`config.mk`:
```
export PLATFORM = ihp-sg13g2
export DESIGN_NAME = servo_ramp_sequencer
export DESIGN_NICKNAME = d
export VERILOG_FILES = /design/src/rtl/servo_pkg.sv /design/src/rtl/servo_joint_ramp.sv /design/src/rtl/servo_ramp_sequencer.sv
export SDC_FILE = /design/constraint.sdc
export NUM_CORES = 1
export LEC_CHECK = 0
export BUFFER_PORTS_ARGS = -buffer_cell sg13g2_buf_4
export CORE_ASPECT_RATIO = 1.2
export CORE_MARGIN = 20
export CORE_UTILIZATION = 58
export DETAILED_ROUTE_END_ITERATION = 6
export PLACE_DENSITY = 0.8
export SYNTH_ARGS = -nofsm -noshare
export SYNTH_HDL_FRONTEND = slang
export SYNTH_SLANG_ARGS = --single-unit
```
`constraint.sdc`:
```
create_clock -name CLK -period 2.6 [get_ports CLK]
set_input_delay 0.26 -clock CLK [delete_from_list [all_inputs] [get_ports CLK]]
set_output_delay 0.26 -clock CLK [all_outputs]
set_load 0.01 [all_outputs]
```
`src/rtl/servo_pkg.sv`:
```
// Shared servo constants and the angle type used by the ramp sequencer
// and the angle-to-pulse-width converters.
package servo_pkg;
   localparam int ANGLE_W          = 8;
   localparam int MAX_ANGLE        = 180;
   localparam int HOME_ANGLE       = 90;
   localparam int FRAME_CYCLES_50M = 1000000;

   typedef logic [ANGLE_W-1:0] angle_t;
endpackage

```
`src/rtl/servo_joint_ramp.sv`:
```
// One joint: holds target and current angle and moves current toward target
// by at most STEP degrees on each frame step.
//   state     | meaning
//   AT_TARGET | current == target, o_at_target = 1, angle holds
//   RAMPING   | current != target, o_at_target = 0, steps on each i_step
module servo_joint_ramp
   import servo_pkg::*;
#(
   parameter int STEP       = 2,
   parameter int HOME_ANGLE = servo_pkg::HOME_ANGLE,
   parameter int MAX_ANGLE  = servo_pkg::MAX_ANGLE
) (
   input  logic       CLK,
   input  logic       RST_N,
   input  logic       i_load,
   input  logic [7:0] i_angle,
   input  logic       i_step,
   output logic [7:0] o_angle,
   output logic       o_at_target,
   output logic       o_at_target_nxt
);
   angle_t     r_cur;
   angle_t     r_tgt;
   logic       r_at_target;
   angle_t     w_cur_nxt;
   angle_t     w_tgt_nxt;
   logic [8:0] w_diff;

   always_comb begin
      w_cur_nxt = r_cur;
      w_diff    = '0;
      // The step always uses the target held before this edge, so a command
      // landing on a frame edge only takes effect on the following frame.
      if (i_step) begin
         if (r_cur < r_tgt) begin
            w_diff    = {1'b0, r_tgt} - {1'b0, r_cur};
            w_cur_nxt = (w_diff <= 9'(STEP)) ? r_tgt : r_cur + angle_t'(STEP);
         end else if (r_cur > r_tgt) begin
            w_diff    = {1'b0, r_cur} - {1'b0, r_tgt};
            w_cur_nxt = (w_diff <= 9'(STEP)) ? r_tgt : r_cur - angle_t'(STEP);
         end
      end
      w_tgt_nxt = r_tgt;
      if (i_load) begin
         w_tgt_nxt = (i_angle > angle_t'(MAX_ANGLE)) ? angle_t'(MAX_ANGLE) : i_angle;
      end
      o_at_target_nxt = (w_cur_nxt == w_tgt_nxt);
   end

   always_ff @(posedge CLK or negedge RST_N) begin
      if (!RST_N) begin
         r_cur       <= angle_t'(HOME_ANGLE);
         r_tgt       <= angle_t'(HOME_ANGLE);
         r_at_target <= 1'b1;
      end else begin
         r_cur       <= w_cur_nxt;
         r_tgt       <= w_tgt_nxt;
         r_at_target <= o_at_target_nxt;
      end
   end

   assign o_angle     = r_cur;
   assign o_at_target = r_at_target;
endmodule

```
`src/rtl/servo_ramp_sequencer.sv`:
```
// Robot-arm joint sequencer: frame counter, command decode and per-joint
// ramp instances packed onto a shared angle bus.
module servo_ramp_sequencer
   import servo_pkg::*;
#(
   parameter int NJ           = 4,
   parameter int FRAME_CYCLES = servo_pkg::FRAME_CYCLES_50M,
   parameter int CNT_W        = 20,
   parameter int STEP         = 2,
   parameter int HOME_ANGLE   = servo_pkg::HOME_ANGLE,
   parameter int MAX_ANGLE    = servo_pkg::MAX_ANGLE
) (
   input  logic            CLK,
   input  logic            RST_N,
   input  logic            cmd_valid,
   output logic            cmd_ready,
   input  logic [2:0]      cmd_joint,
   input  logic [7:0]      cmd_angle,
   output logic [NJ*8-1:0] angle_bus,
   output logic [NJ-1:0]   at_target,
   output logic            moving,
   output logic            frame_tick,
   output logic            cmd_err
);
   logic [CNT_W-1:0] r_frame_cnt;
   logic             r_cmd_ready;
   logic             r_frame_tick;
   logic             r_cmd_err;
   logic             r_moving;
   logic             w_wrap;
   logic             w_accept;
   logic             w_joint_ok;
   logic [NJ-1:0]    w_load;
   logic [NJ-1:0]    w_at_nxt;

   assign w_wrap     = (r_frame_cnt == CNT_W'(FRAME_CYCLES - 1));
   assign w_accept   = cmd_valid & r_cmd_ready;
   assign w_joint_ok = (int'(cmd_joint) < NJ);

   for (genvar j = 0; j < NJ; j++) begin : g_joint
      assign w_load[j] = w_accept & w_joint_ok & (cmd_joint == 3'(j));

      servo_joint_ramp #(
         .STEP       (STEP),
         .HOME_ANGLE (HOME_ANGLE),
         .MAX_ANGLE  (MAX_ANGLE)
      ) u_joint (
         .CLK             (CLK),
         .RST_N           (RST_N),
         .i_load          (w_load[j]),
         .i_angle         (cmd_angle),
         .i_step          (w_wrap),
         .o_angle         (angle_bus[8*j +: 8]),
         .o_at_target     (at_target[j]),
         .o_at_target_nxt (w_at_nxt[j])
      );
   end

   always_ff @(posedge CLK or negedge RST_N) begin
      if (!RST_N) begin
         r_frame_cnt  <= '0;
         r_cmd_ready  <= 1'b0;
         r_frame_tick <= 1'b0;
         r_cmd_err    <= 1'b0;
         r_moving     <= 1'b0;
      end else begin
         r_frame_cnt  <= w_wrap ? '0 : r_frame_cnt + 1'b1;
         r_cmd_ready  <= 1'b1;
         r_frame_tick <= w_wrap;
         r_cmd_err    <= w_accept & ~w_joint_ok;
         r_moving     <= ~&w_at_nxt;
      end
   end

   assign cmd_ready  = r_cmd_ready;
   assign frame_tick = r_frame_tick;
   assign cmd_err    = r_cmd_err;
   assign moving     = r_moving;
endmodule
```
* Word level (Yosys, flattened, before mapping)
Index checks and enable logic that the tools add are counted.
Storage, ports and cells: bits in registers 92, output and inout port bits 40, logic and storage cells 97
Cells by class: $add $sub $neg 17, order comparisons 18, equality and inequality tests 8, muxes and demuxes 26, bitwise logic cells 8, reduce and logical (&&, ||, !) cells 3
Operators by type and width (number):
- two-way mux 8 bit | 25
- <= comparator 9 x 2 -> 1 bit, second input constant | 8
- subtractor 8 x 8 -> 9 bit | 8
- adder 8 x 2 -> 8 bit, second input constant | 4
- == test 8 bit | 4
- > comparator 8 bit | 4
- less-than comparator 8 bit | 4
- subtractor 8 x 2 -> 8 bit, second input constant | 4
- adder 20 x 1 -> 20 bit, second input constant | 1
- == test 20 bit, second input constant | 1
- two-way mux 20 bit | 1
- > comparator 8 bit, second input constant | 1
- AND 1 bit | 7
- == test 3 x 2 -> 1 bit, second input constant | 2
- AND reduction 4 bit | 1
- == test 3 x 1 -> 1 bit, second input constant | 1
- logical NOT 3 bit | 1
- less-than comparator 3 bit, second input constant | 1
- logical NOT 1 bit | 1
- NOT 1 bit | 1

* Depth between registers and ports, before layout
Gate-level depths: netlist of run 1.
depth after elaboration 9, gate-level depth with buffers 18, depth with buffers taken out 14

* Hierarchy
Synthesis of run 1 repeated with hierarchy kept, for this count alone.
Unflattened totals: cell total of the unflattened synthesis 1492, area, all modules 19180.5 µm²
Modules (own cells, without submodules):
- servo_joint_ramp | times used 4, cells an instance 346, area each 4281.6 µm²
- servo_ramp_sequencer | times used 1, cells an instance 108, area each 2053.9 µm²

* Worst setup path after synthesis of run 1
Ideal clock, no wire load.
path kind reg2reg, from register g_joint[2].u_joint.r_tgt[1], to register r_moving, in the netlist moving, library setup time 124 ps, arrival time 2401 ps, required time 2476 ps, setup slack 75 ps, cell stages (with the launch flop) 18, path buffers 4, clock period less this slack 2525 ps, cell sequence dfrbpq_1 > buf_16 > nand2b_1 > buf_4 > a221oi_1 > buf_4 > o21ai_1 > mux2_1 > a221oi_1 > nand2_2 > nor2_2 > buf_8 > mux2_1 > a221oi_1 > nor3_1 > or3_1 > or4_1 > or4_1
On the way: word-level cells in the longest chain between the ends 9, elaborated cells between the ends (all ways) 15, classes of those cells 2 x add/sub; 4 x order compare; 1 x eq/ne; 6 x mux; 2 x reduce/logical
Ends and longest elaborated chain:
- start: declaration | RTL line servo_joint_ramp.sv:23 | angle_t r_tgt;
- start signal: assignment | RTL line servo_joint_ramp.sv:53 | r_tgt <= angle_t'(HOME_ANGLE);
- start signal: assignment | RTL line servo_joint_ramp.sv:57 | r_tgt <= w_tgt_nxt;
- subtractor 8 x 8 -> 9 bit | RTL line servo_joint_ramp.sv:39 | w_diff = {1'b0, r_cur} - {1'b0, r_tgt};
- <= comparator 9 x 2 -> 1 bit | RTL line servo_joint_ramp.sv:40 | w_cur_nxt = (w_diff <= 9'(STEP)) ? r_tgt : r_cur - angle_t'(STEP);
- two-way mux 8 bit | RTL line servo_joint_ramp.sv:40
- two-way mux 8 bit | RTL line servo_joint_ramp.sv:38 | end else if (r_cur > r_tgt) begin
- two-way mux 8 bit | RTL line servo_joint_ramp.sv:35 | if (r_cur < r_tgt) begin
- two-way mux 8 bit | RTL line servo_joint_ramp.sv:34 | if (i_step) begin
- == test 8 bit (*) | RTL line servo_joint_ramp.sv:47 | o_at_target_nxt = (w_cur_nxt == w_tgt_nxt);
- AND reduction 4 bit (*) | RTL line servo_ramp_sequencer.sv:71 | r_moving <= ~&w_at_nxt;
- logical NOT 1 bit (*) | RTL line servo_ramp_sequencer.sv:71
- end signal: assignment | RTL line servo_ramp_sequencer.sv:71
- end: declaration | RTL line servo_ramp_sequencer.sv:29 | logic r_moving;
Every way passes the cells marked *; elsewhere a longest branch is shown, timed or not.

* Final worst setup path of run 1
from register g_joint[3].u_joint.r_tgt[1], to register r_moving, in the netlist moving
On the way: word-level cells in the longest chain between the ends 9, elaborated cells between the ends (all ways) 15, classes of those cells 2 x add/sub; 4 x order compare; 1 x eq/ne; 6 x mux; 2 x reduce/logical
Ends and longest elaborated chain (RTL line):
- start: declaration | servo_joint_ramp.sv:23
- start signal: assignment | servo_joint_ramp.sv:53
- start signal: assignment | servo_joint_ramp.sv:57
- subtractor 8 x 8 -> 9 bit | servo_joint_ramp.sv:39
- <= comparator 9 x 2 -> 1 bit | servo_joint_ramp.sv:40
- two-way mux 8 bit | servo_joint_ramp.sv:40
- two-way mux 8 bit | servo_joint_ramp.sv:38
- two-way mux 8 bit | servo_joint_ramp.sv:35
- two-way mux 8 bit | servo_joint_ramp.sv:34
- == test 8 bit (*) | servo_joint_ramp.sv:47
- AND reduction 4 bit (*) | servo_ramp_sequencer.sv:71
- logical NOT 1 bit (*) | servo_ramp_sequencer.sv:71
Marked as above.

==> summary.txt, run 1 <==
Clocking
  – CTS tree: done
  – Root Driver: buf_8
  – CTS buffer count: 17
  – H-tree depth: 4
  – Worst-path clk slew: 30 ps
  – Num Clock Sinks: 92
  – Worst-Skew Late Latency: roughly 300 ps
  – Hold_buf cts: 0
  – Bufs on Longest Clock Path: 2

Power and ir drop
  – Worst vdd ir: 5920 uV
  – Internal: about 3.8 mW
  – Leak: 699 nW
  – Power Density: 265 nW/um2
  – Comb pwr share: 37.4%
  – Reg power frac: a little under 40%
  – Switching part of the total: 31.5%
  – Clk pwr share: 24.2%
  – NetSw: 1.77 mW

Critical path
  – R2R Path Start: g_joint[3].u_joint.r_tgt[1]$_DFF_PN1_
  – Critical setup path kind: flop to flop
  – Slowest stage delay, CP: 240 ps
  – CP max stage cell: o21ai_1
  – CP startpoint kind: flop
  – CP Data Required Time: between 2000 and 3000 ps
  – CP Capture Type: flop
  – R2R cell count: 17
  – Crit path from: g_joint[3].u_joint.r_tgt[1]$_DFF_PN1_
  – Worst Path Max Fanout: 5
  – CP cell instances: nand2b_2, a221oi_1, buf_2, buf_1, or3_1, buf_2, a21oi_2, o21ai_1, buf_1, nand4_1, mux2_1, o21ai_1, nand3b_1, and4_1, nand4_1, or2_1, or4_1
  – Critical path arrival: 2780 ps

Status
  – Run status: finished with violations
  – Failing checks: max-fanout violations

Global route
  – Grt ovf: 0
  – Largest net degree at the start of global routing: 17
  – GRT Resource Usage Total: 12.1%
  – Global-route wire length before repair: approximately 68000 um
  – Initial antenna violation count: 0
  – Vias in the first global route: 10561

Floorplanning
  – Initial Util: 59.5%
  – Die Area: 47000 um2
  – Die width: 201 um
  – Die H: 233 um
  – Ports: 54
  – Core box area: about 30000 um2
  – N_taps: 0
  – # rows: 50

Drt
  – Drt first-iter violations: 1055
  – Vias after detailed routing: 11959
  – Vias per inst: 6.99
  – Per-cell routed wire length: 26.1 um
  – Post-route ant nets: 0
  – Detailed Route WL: 44800 um
  – DR pass1 iterations: 5
  – Detailed-route DRC error count: 0

Min path
  – HP Class: input pin to flop
  – Hold Path Origin: cmd_valid
  – Hold path depth: 2

Yosys
  – Main area contributors after synthesis: dfrbpq_1, a21oi_1, mux2_1
  – Register area share after synthesis: 24.9%
  – Post-synthesis register bit count: between 90 and 100
  – Cell type with the largest total area after synthesis: dfrbpq_1
  – Cell Area, Synth: around 18000 um2
  – Post-Syn Nets: 1487
  – Distinct cells, synth: 39
  – Yosys warning count: 1
  – Syn_area_per_cell: 12.3 um2
  – Post-synth top area share: about a quarter
  – Post-synthesis cell count: 1473

STA
  – Worst hold slack: 123 ps
  – Setup slack after layout: 2.36 ps
  – Setup violators final: 0
  – Fin crit share: 99.9%
  – Final hold vios: 0
  – Fin. max-slew vios: 0
  – Slew @ Worst Pin: 349 ps
  – Clock skew: 7.93 ps
  – Final Critical Period: approximately 2600 ps
  – Max-fanout violation count: 1
  – Slew HR: 86.1%
  – RSZ-0062 raised after global routing: true
  – Fmax: 385 MHz

Place
  – Buffers on Ports: between 50 and 60
  – Dpl hpwl: 34300 um
  – Final RePlAce weighted congestion: between 0.5 and 0.6
  – Pre-CTS setup slack: -202 ps

Final layout
  – Commonest non-fill, non-tap cell in the layout: buf_1
  – Fin util: 69.6%
  – Nets: 1724
  – Most frequent cells in the layout: buf_1, nor2_1, nand2_1
  – Fillcell total: 1540
  – Antenna diode instance count: 0
  – Area growth syn-to-layout: 16.9%
  – Share of layout cells above drive strength 1: 12.6%

Job
  – Max-cap violations: 0
## Yosys cell counts, drive strengths merged
cell / count
nor2: 144
buf: 136
a21oi: 125
nand2: 121
o21ai: 117
dfrbpq: 92
inv: 83
xnor2: 66
mux2: 60
nand3: 60
nand2b: 58
nor3: 52
a221oi: 51
nor2b: 51
nand4: 46
and2: 40
a21o: 36
a22oi: 32
xor2: 19
nor4: 16
or2: 16
and3: 12
nand3b: 12
and4: 9
or3: 9
or4: 9
tiehi: 1
## cell type report
| type | instances | area [um2] | area share [%] |
|---|---|---|---|
| clock buffers | 17 | 749 | 3.54 |
| clock inverters | 4 | 21.8 | 0.103 |
| inverters | 83 | 466 | 2.21 |
| multi-input cells | 1161 | 12200 | 57.5 |
| flip-flops and latches | 92 | 4540 | 21.5 |
| tie cells | 1 | 7.26 | 0.0343 |
| repair buffers | 354 | 3190 | 15.1 |
## kinds of logic after synthesis
group | after synthesis | share of synthesized area [%]
buf+inv | 219 | 9.23
mux | 60 | 6.02
compound gates | 361 | 20.8
other cells | 1 | 0.0401
flops | 92 | 24.9
xor+xnor | 85 | 6.82
simple gates | 655 | 32.2
## routing by layer
metal | vias to the layer above | track usage [%] | wire length (um)
Metal3 | 799 | 17.6 | 18000
Metal1 | 5676 | - | -
Metal5 | - | 0 | 30
Metal2 | 5478 | 31.6 | 22100
Metal4 | 6 | 0.538 | 4640
## power by group through the flow
stage                     Clock [mW]  Combinational [mW]  Sequential (mW)
after floorplan                    0                1.47             2.07
after global placement             0                1.79             2.15
after detailed placement           0                1.83             2.15
after CTS                       1.36                1.85             2.14
after global routing            1.43                2.27             2.17
final                           1.36                2.09             2.16
## flip-flops by register name, summed over array words and instances, names as in the netlist
signal and count:
r_frame_cnt 20, frame_tick 1, g_joint.u_joint.r_tgt 32, g_joint.u_joint.o_angle 32, cmd_ready 1, g_joint.u_joint.o_at_target 4, moving 1, cmd_err 1
## worst max-delay path: cells and delay by family, from the launching register on
kind / cells / cell delay [ps]
and+or+nand+nor: 8 / 1050
buffers and inverters: 4 / 480
AOI/OAI and AO/OA: 4 / 590
muxes: 1 / 150
DFF: 1 / 200
## path summary, 6_finish.rpt
kind                            slack [ps]                                       to
worst max-delay path                     2                         moving$_DFF_PN0_
worst min-delay path                   120                        cmd_err$_DFF_PN0_
worst max register to register           2                         moving$_DFF_PN0_
worst min register to register         290                 r_frame_cnt[0]$_DFF_PN0_
max in group asynchronous             1680  g_joint[2].u_joint.o_angle[3]$_DFF_PN1_
min in group asynchronous              190  g_joint[0].u_joint.o_angle[4]$_DFF_PN1_
## metrics by stage
stage          area [um2]  cells  power, mW  setup TNS [ps]
2_1_floorplan       18100   1473       3.54               0
3_3_place_gp        19300   1604       3.94            -108
3_5_place_dp        19300   1604       3.98            -243
4_1_cts             20200   1630       5.35               0
5_1_grt             21100   1712       5.87            -208
6_report            21100   1712       5.61               0
## timing repair
item | in CTS | in global routing
endpoints found under the setup margin | 2 | 4
pin swaps | 2 | 81
endpoints found under the hold margin | 0 | 0
setup buffers | 5 | 82
resized for setup | 3 | 99
No activity file was read; power rests on OpenSTA's default activity.
==> run 2, diff against run 1 <==
Settings changed: CORE_ASPECT_RATIO 1.2 to 0.8.
==> summary.txt, run 2 (same netlist as run 1, synthesis figures left out) <==
Status
  – Run status: finished with violations
  – Failing checks: max-fanout violations

STA
  – Worst hold slack: 117 ps (-6.61 ps)
  – Slew HR: 85.8% (-0.32 points)
  – Setup slack after layout: 16.9 ps (+14.5 ps)
  – Setup violators final: 0 (unchanged)
  – Fin. max-slew vios: 0 (unchanged)
  – Slew @ Worst Pin: 357 ps (+7.90 ps)
  – Fmax: 387 MHz (+0.56%)
  – RSZ-0062 raised after global routing: true
  – Fin crit share: 99.4% (-0.56 points)
  – Final Critical Period: 2580 ps (-14.5 ps)
  – Total negative slack: 0 ps (unchanged)
  – Clock skew: 4.52 ps (-3.41 ps)
  – Max-fanout violation count: 1 (unchanged)
  – Final hold vios: 0 (unchanged)

Drt
  – Per-cell routed wire length: 26.2 um (about the same)
  – Vias after detailed routing: 11499 (-3.8%)
  – Vias per inst: 6.84 (-2.1%)
  – Detailed-route DRC error count: 0 (unchanged)
  – Drt first-iter violations: 824 (-22%)
  – Detailed Route WL: 44000 um (-1.8%)
  – Post-route ant nets: 0 (unchanged)
  – DR pass1 iterations: 5 (unchanged)

Final layout
  – Antenna diode instance count: 0 (unchanged)
  – Most frequent cells in the layout: buf_1, nor2_1, nand2_1
  – Non-Filler Instances: 1681 (-1.8%)
  – Area of the multi-input gates: 12000 um2 (-0.97%)
  – Area growth syn-to-layout: 14.3%
  – Fin util: 67.6% (-2.0 points)
  – Fillcell total: 1581 (+2.7%)
  – Share of layout cells above drive strength 1: 9.40% (-3.2 points)
  – Register Area: 4520 um2 (-0.52%)
  – Nets: 1693 (-1.8%)
  – Cell area after layout: 20700 um2 (-2.2%)
  – Commonest non-fill, non-tap cell in the layout: buf_1

Min path
  – Hold Path Origin: cmd_valid
  – HP Class: input pin to flop
  – WHS Endpoint: cmd_err$_DFF_PN0_
  – Hold path depth: 2 (unchanged)

Floorplanning
  – Core box area: 30600 um2 (+0.60%)
  – Die width: 237 um (+18%)
  – Die Area: 47000 um2 (about the same)
  – Ports: 54 (unchanged)
  – Die H: 198 um (-15%)
  – Initial Util: 59.2% (-0.36 points)
  – # rows: 41 (-18%)
  – N_taps: 0 (unchanged)

Global route
  – Vias in the first global route: 10898 (+3.2%)
  – Grt ovf: 0 (unchanged)
  – Initial antenna violation count: 0 (unchanged)
  – Global-route wire length before repair: 68200 um (+0.72%)
  – Largest net degree at the start of global routing: 17 (unchanged)
  – GRT Resource Usage Total: 12.0% (-0.073 points)

Place
  – Post-DP Area: 19400 um2 (+0.22%)
  – Pre-CTS setup slack: -136 ps (+65.1 ps)
  – Final RePlAce weighted congestion: 0.492 (-4.0%)
  – DP Cell Count: 1618 (+0.87%)
  – Dpl hpwl: 34900 um (+1.5%)
  – Buffers on Ports: 53 (unchanged)

Clocking
  – Num Clock Sinks: 92 (unchanged)
  – H-tree depth: 4 (unchanged)
  – Bufs on Longest Clock Path: 2 (unchanged)
  – CTS tree: done
  – Root Driver: buf_8
  – Worst-path clk slew: 30 ps (about the same)
  – CTS buffer count: 17 (unchanged)
  – Worst-Skew Late Latency: 300 ps (about the same)

Critical path
  – CP Capture Type: flop
  – Critical setup path kind: flop to flop
  – R2R cell count: 17 (unchanged)
  – Reg2Reg Setup Slack: 20 ps (about the same)
  – Critical path arrival: 2760 ps (-20 ps)
  – Worst reg2reg path endpoint: moving$_DFF_PN0_
  – CP startpoint kind: flop
  – CP Data Required Time: 2780 ps (about the same)
  – R2R Path Start: g_joint[3].u_joint.r_tgt[0]$_DFF_PN0_
  – Worst Path Max Fanout: 6 (+1)

Power and ir drop
  – Power Density: 267 nW/um2 (+0.75%)
  – Leak: 732 nW (+4.7%)
  – PnR Total Power: 5.52 mW (-1.5%)
  – Worst vdd ir: 4970 uV (-16%)

Job
  – Max-cap violations: 0 (unchanged)
## run 2: changes by cell type in the layout (fill, tap and decap cells not counted), sizes merged
cell | before | now
buf | 371 | 340
## run 2: where the power goes
| part | switching [mW] | total (mW) | internal [mW] |
|---|---|---|---|
| combinational | 1.20 | 2.02 | 0.815 |
| sequential | 0.109 | 2.15 | 2.04 |
| clock | 0.433 | 1.36 | 0.925 |
| total | 1.74 | 5.52 | 3.78 |
## run 2: area by class of cell
type	instances	area share, %
Clock buffer	17	3.62
Clock inverter	4	0.105
Inverter	83	2.24
Multi-Input combinational cell	1161	58.3
Sequential cell	92	21.9
Tie cell	1	0.0351
Timing Repair Buffer	323	13.8
## run 2: how the worst max path moves through the flow
stage | from | depth (start not counted) | slack [ps] | end
floorplan | g_joint[2].u_joint.r_tgt[1]$_DFF_PN1_ | 17 | 80 | moving$_DFF_PN0_
global placement | g_joint[2].u_joint.o_angle[0]$_DFF_PN0_ | 14 | -20 | moving$_DFF_PN0_
detailed placement | g_joint[3].u_joint.r_tgt[2]$_DFF_PN0_ | 14 | -140 | moving$_DFF_PN0_
CTS | g_joint[1].u_joint.r_tgt[3]$_DFF_PN1_ | 14 | 3 | moving$_DFF_PN0_
global route | g_joint[3].u_joint.r_tgt[0]$_DFF_PN0_ | 16 | -140 | moving$_DFF_PN0_
finish | g_joint[3].u_joint.r_tgt[0]$_DFF_PN0_ | 17 | 20 | moving$_DFF_PN0_
## run 2: repair_timing
action                     CTS  global route
setup endpoints to repair    1             5
pin swaps                   11            38
resized for setup            8            44
hold buffers                 0             0
hold endpoints to repair     0             0
setup buffers               10            32
## run 2: critical path, stage by stage (launching register included)
cell,delay (ps)
dfrbpq_1,210
nand2b_1,100
a221oi_1,230
buf_1,120
buf_1,80
nor3_2,60
and2_1,90
or4_1,220
nand4_1,60
buf_2,100
buf_4,130
mux2_1,170
o21ai_1,140
a21oi_1,120
a22oi_1,120
nand4_1,130
or2_1,170
or4_1,200
## run 2: metal layers
layer / routed length (um) / vias to the layer above / part of all wire (%) / track usage, %
Metal5: 384 / - / 0.87 / 0.0896
Metal1: - / 5607 / - / -
Metal2: 20600 / 5300 / 47 / 27.8
Metal3: 20100 / 565 / 46 / 20.3
Metal4: 2890 / 27 / 6.6 / 0.609
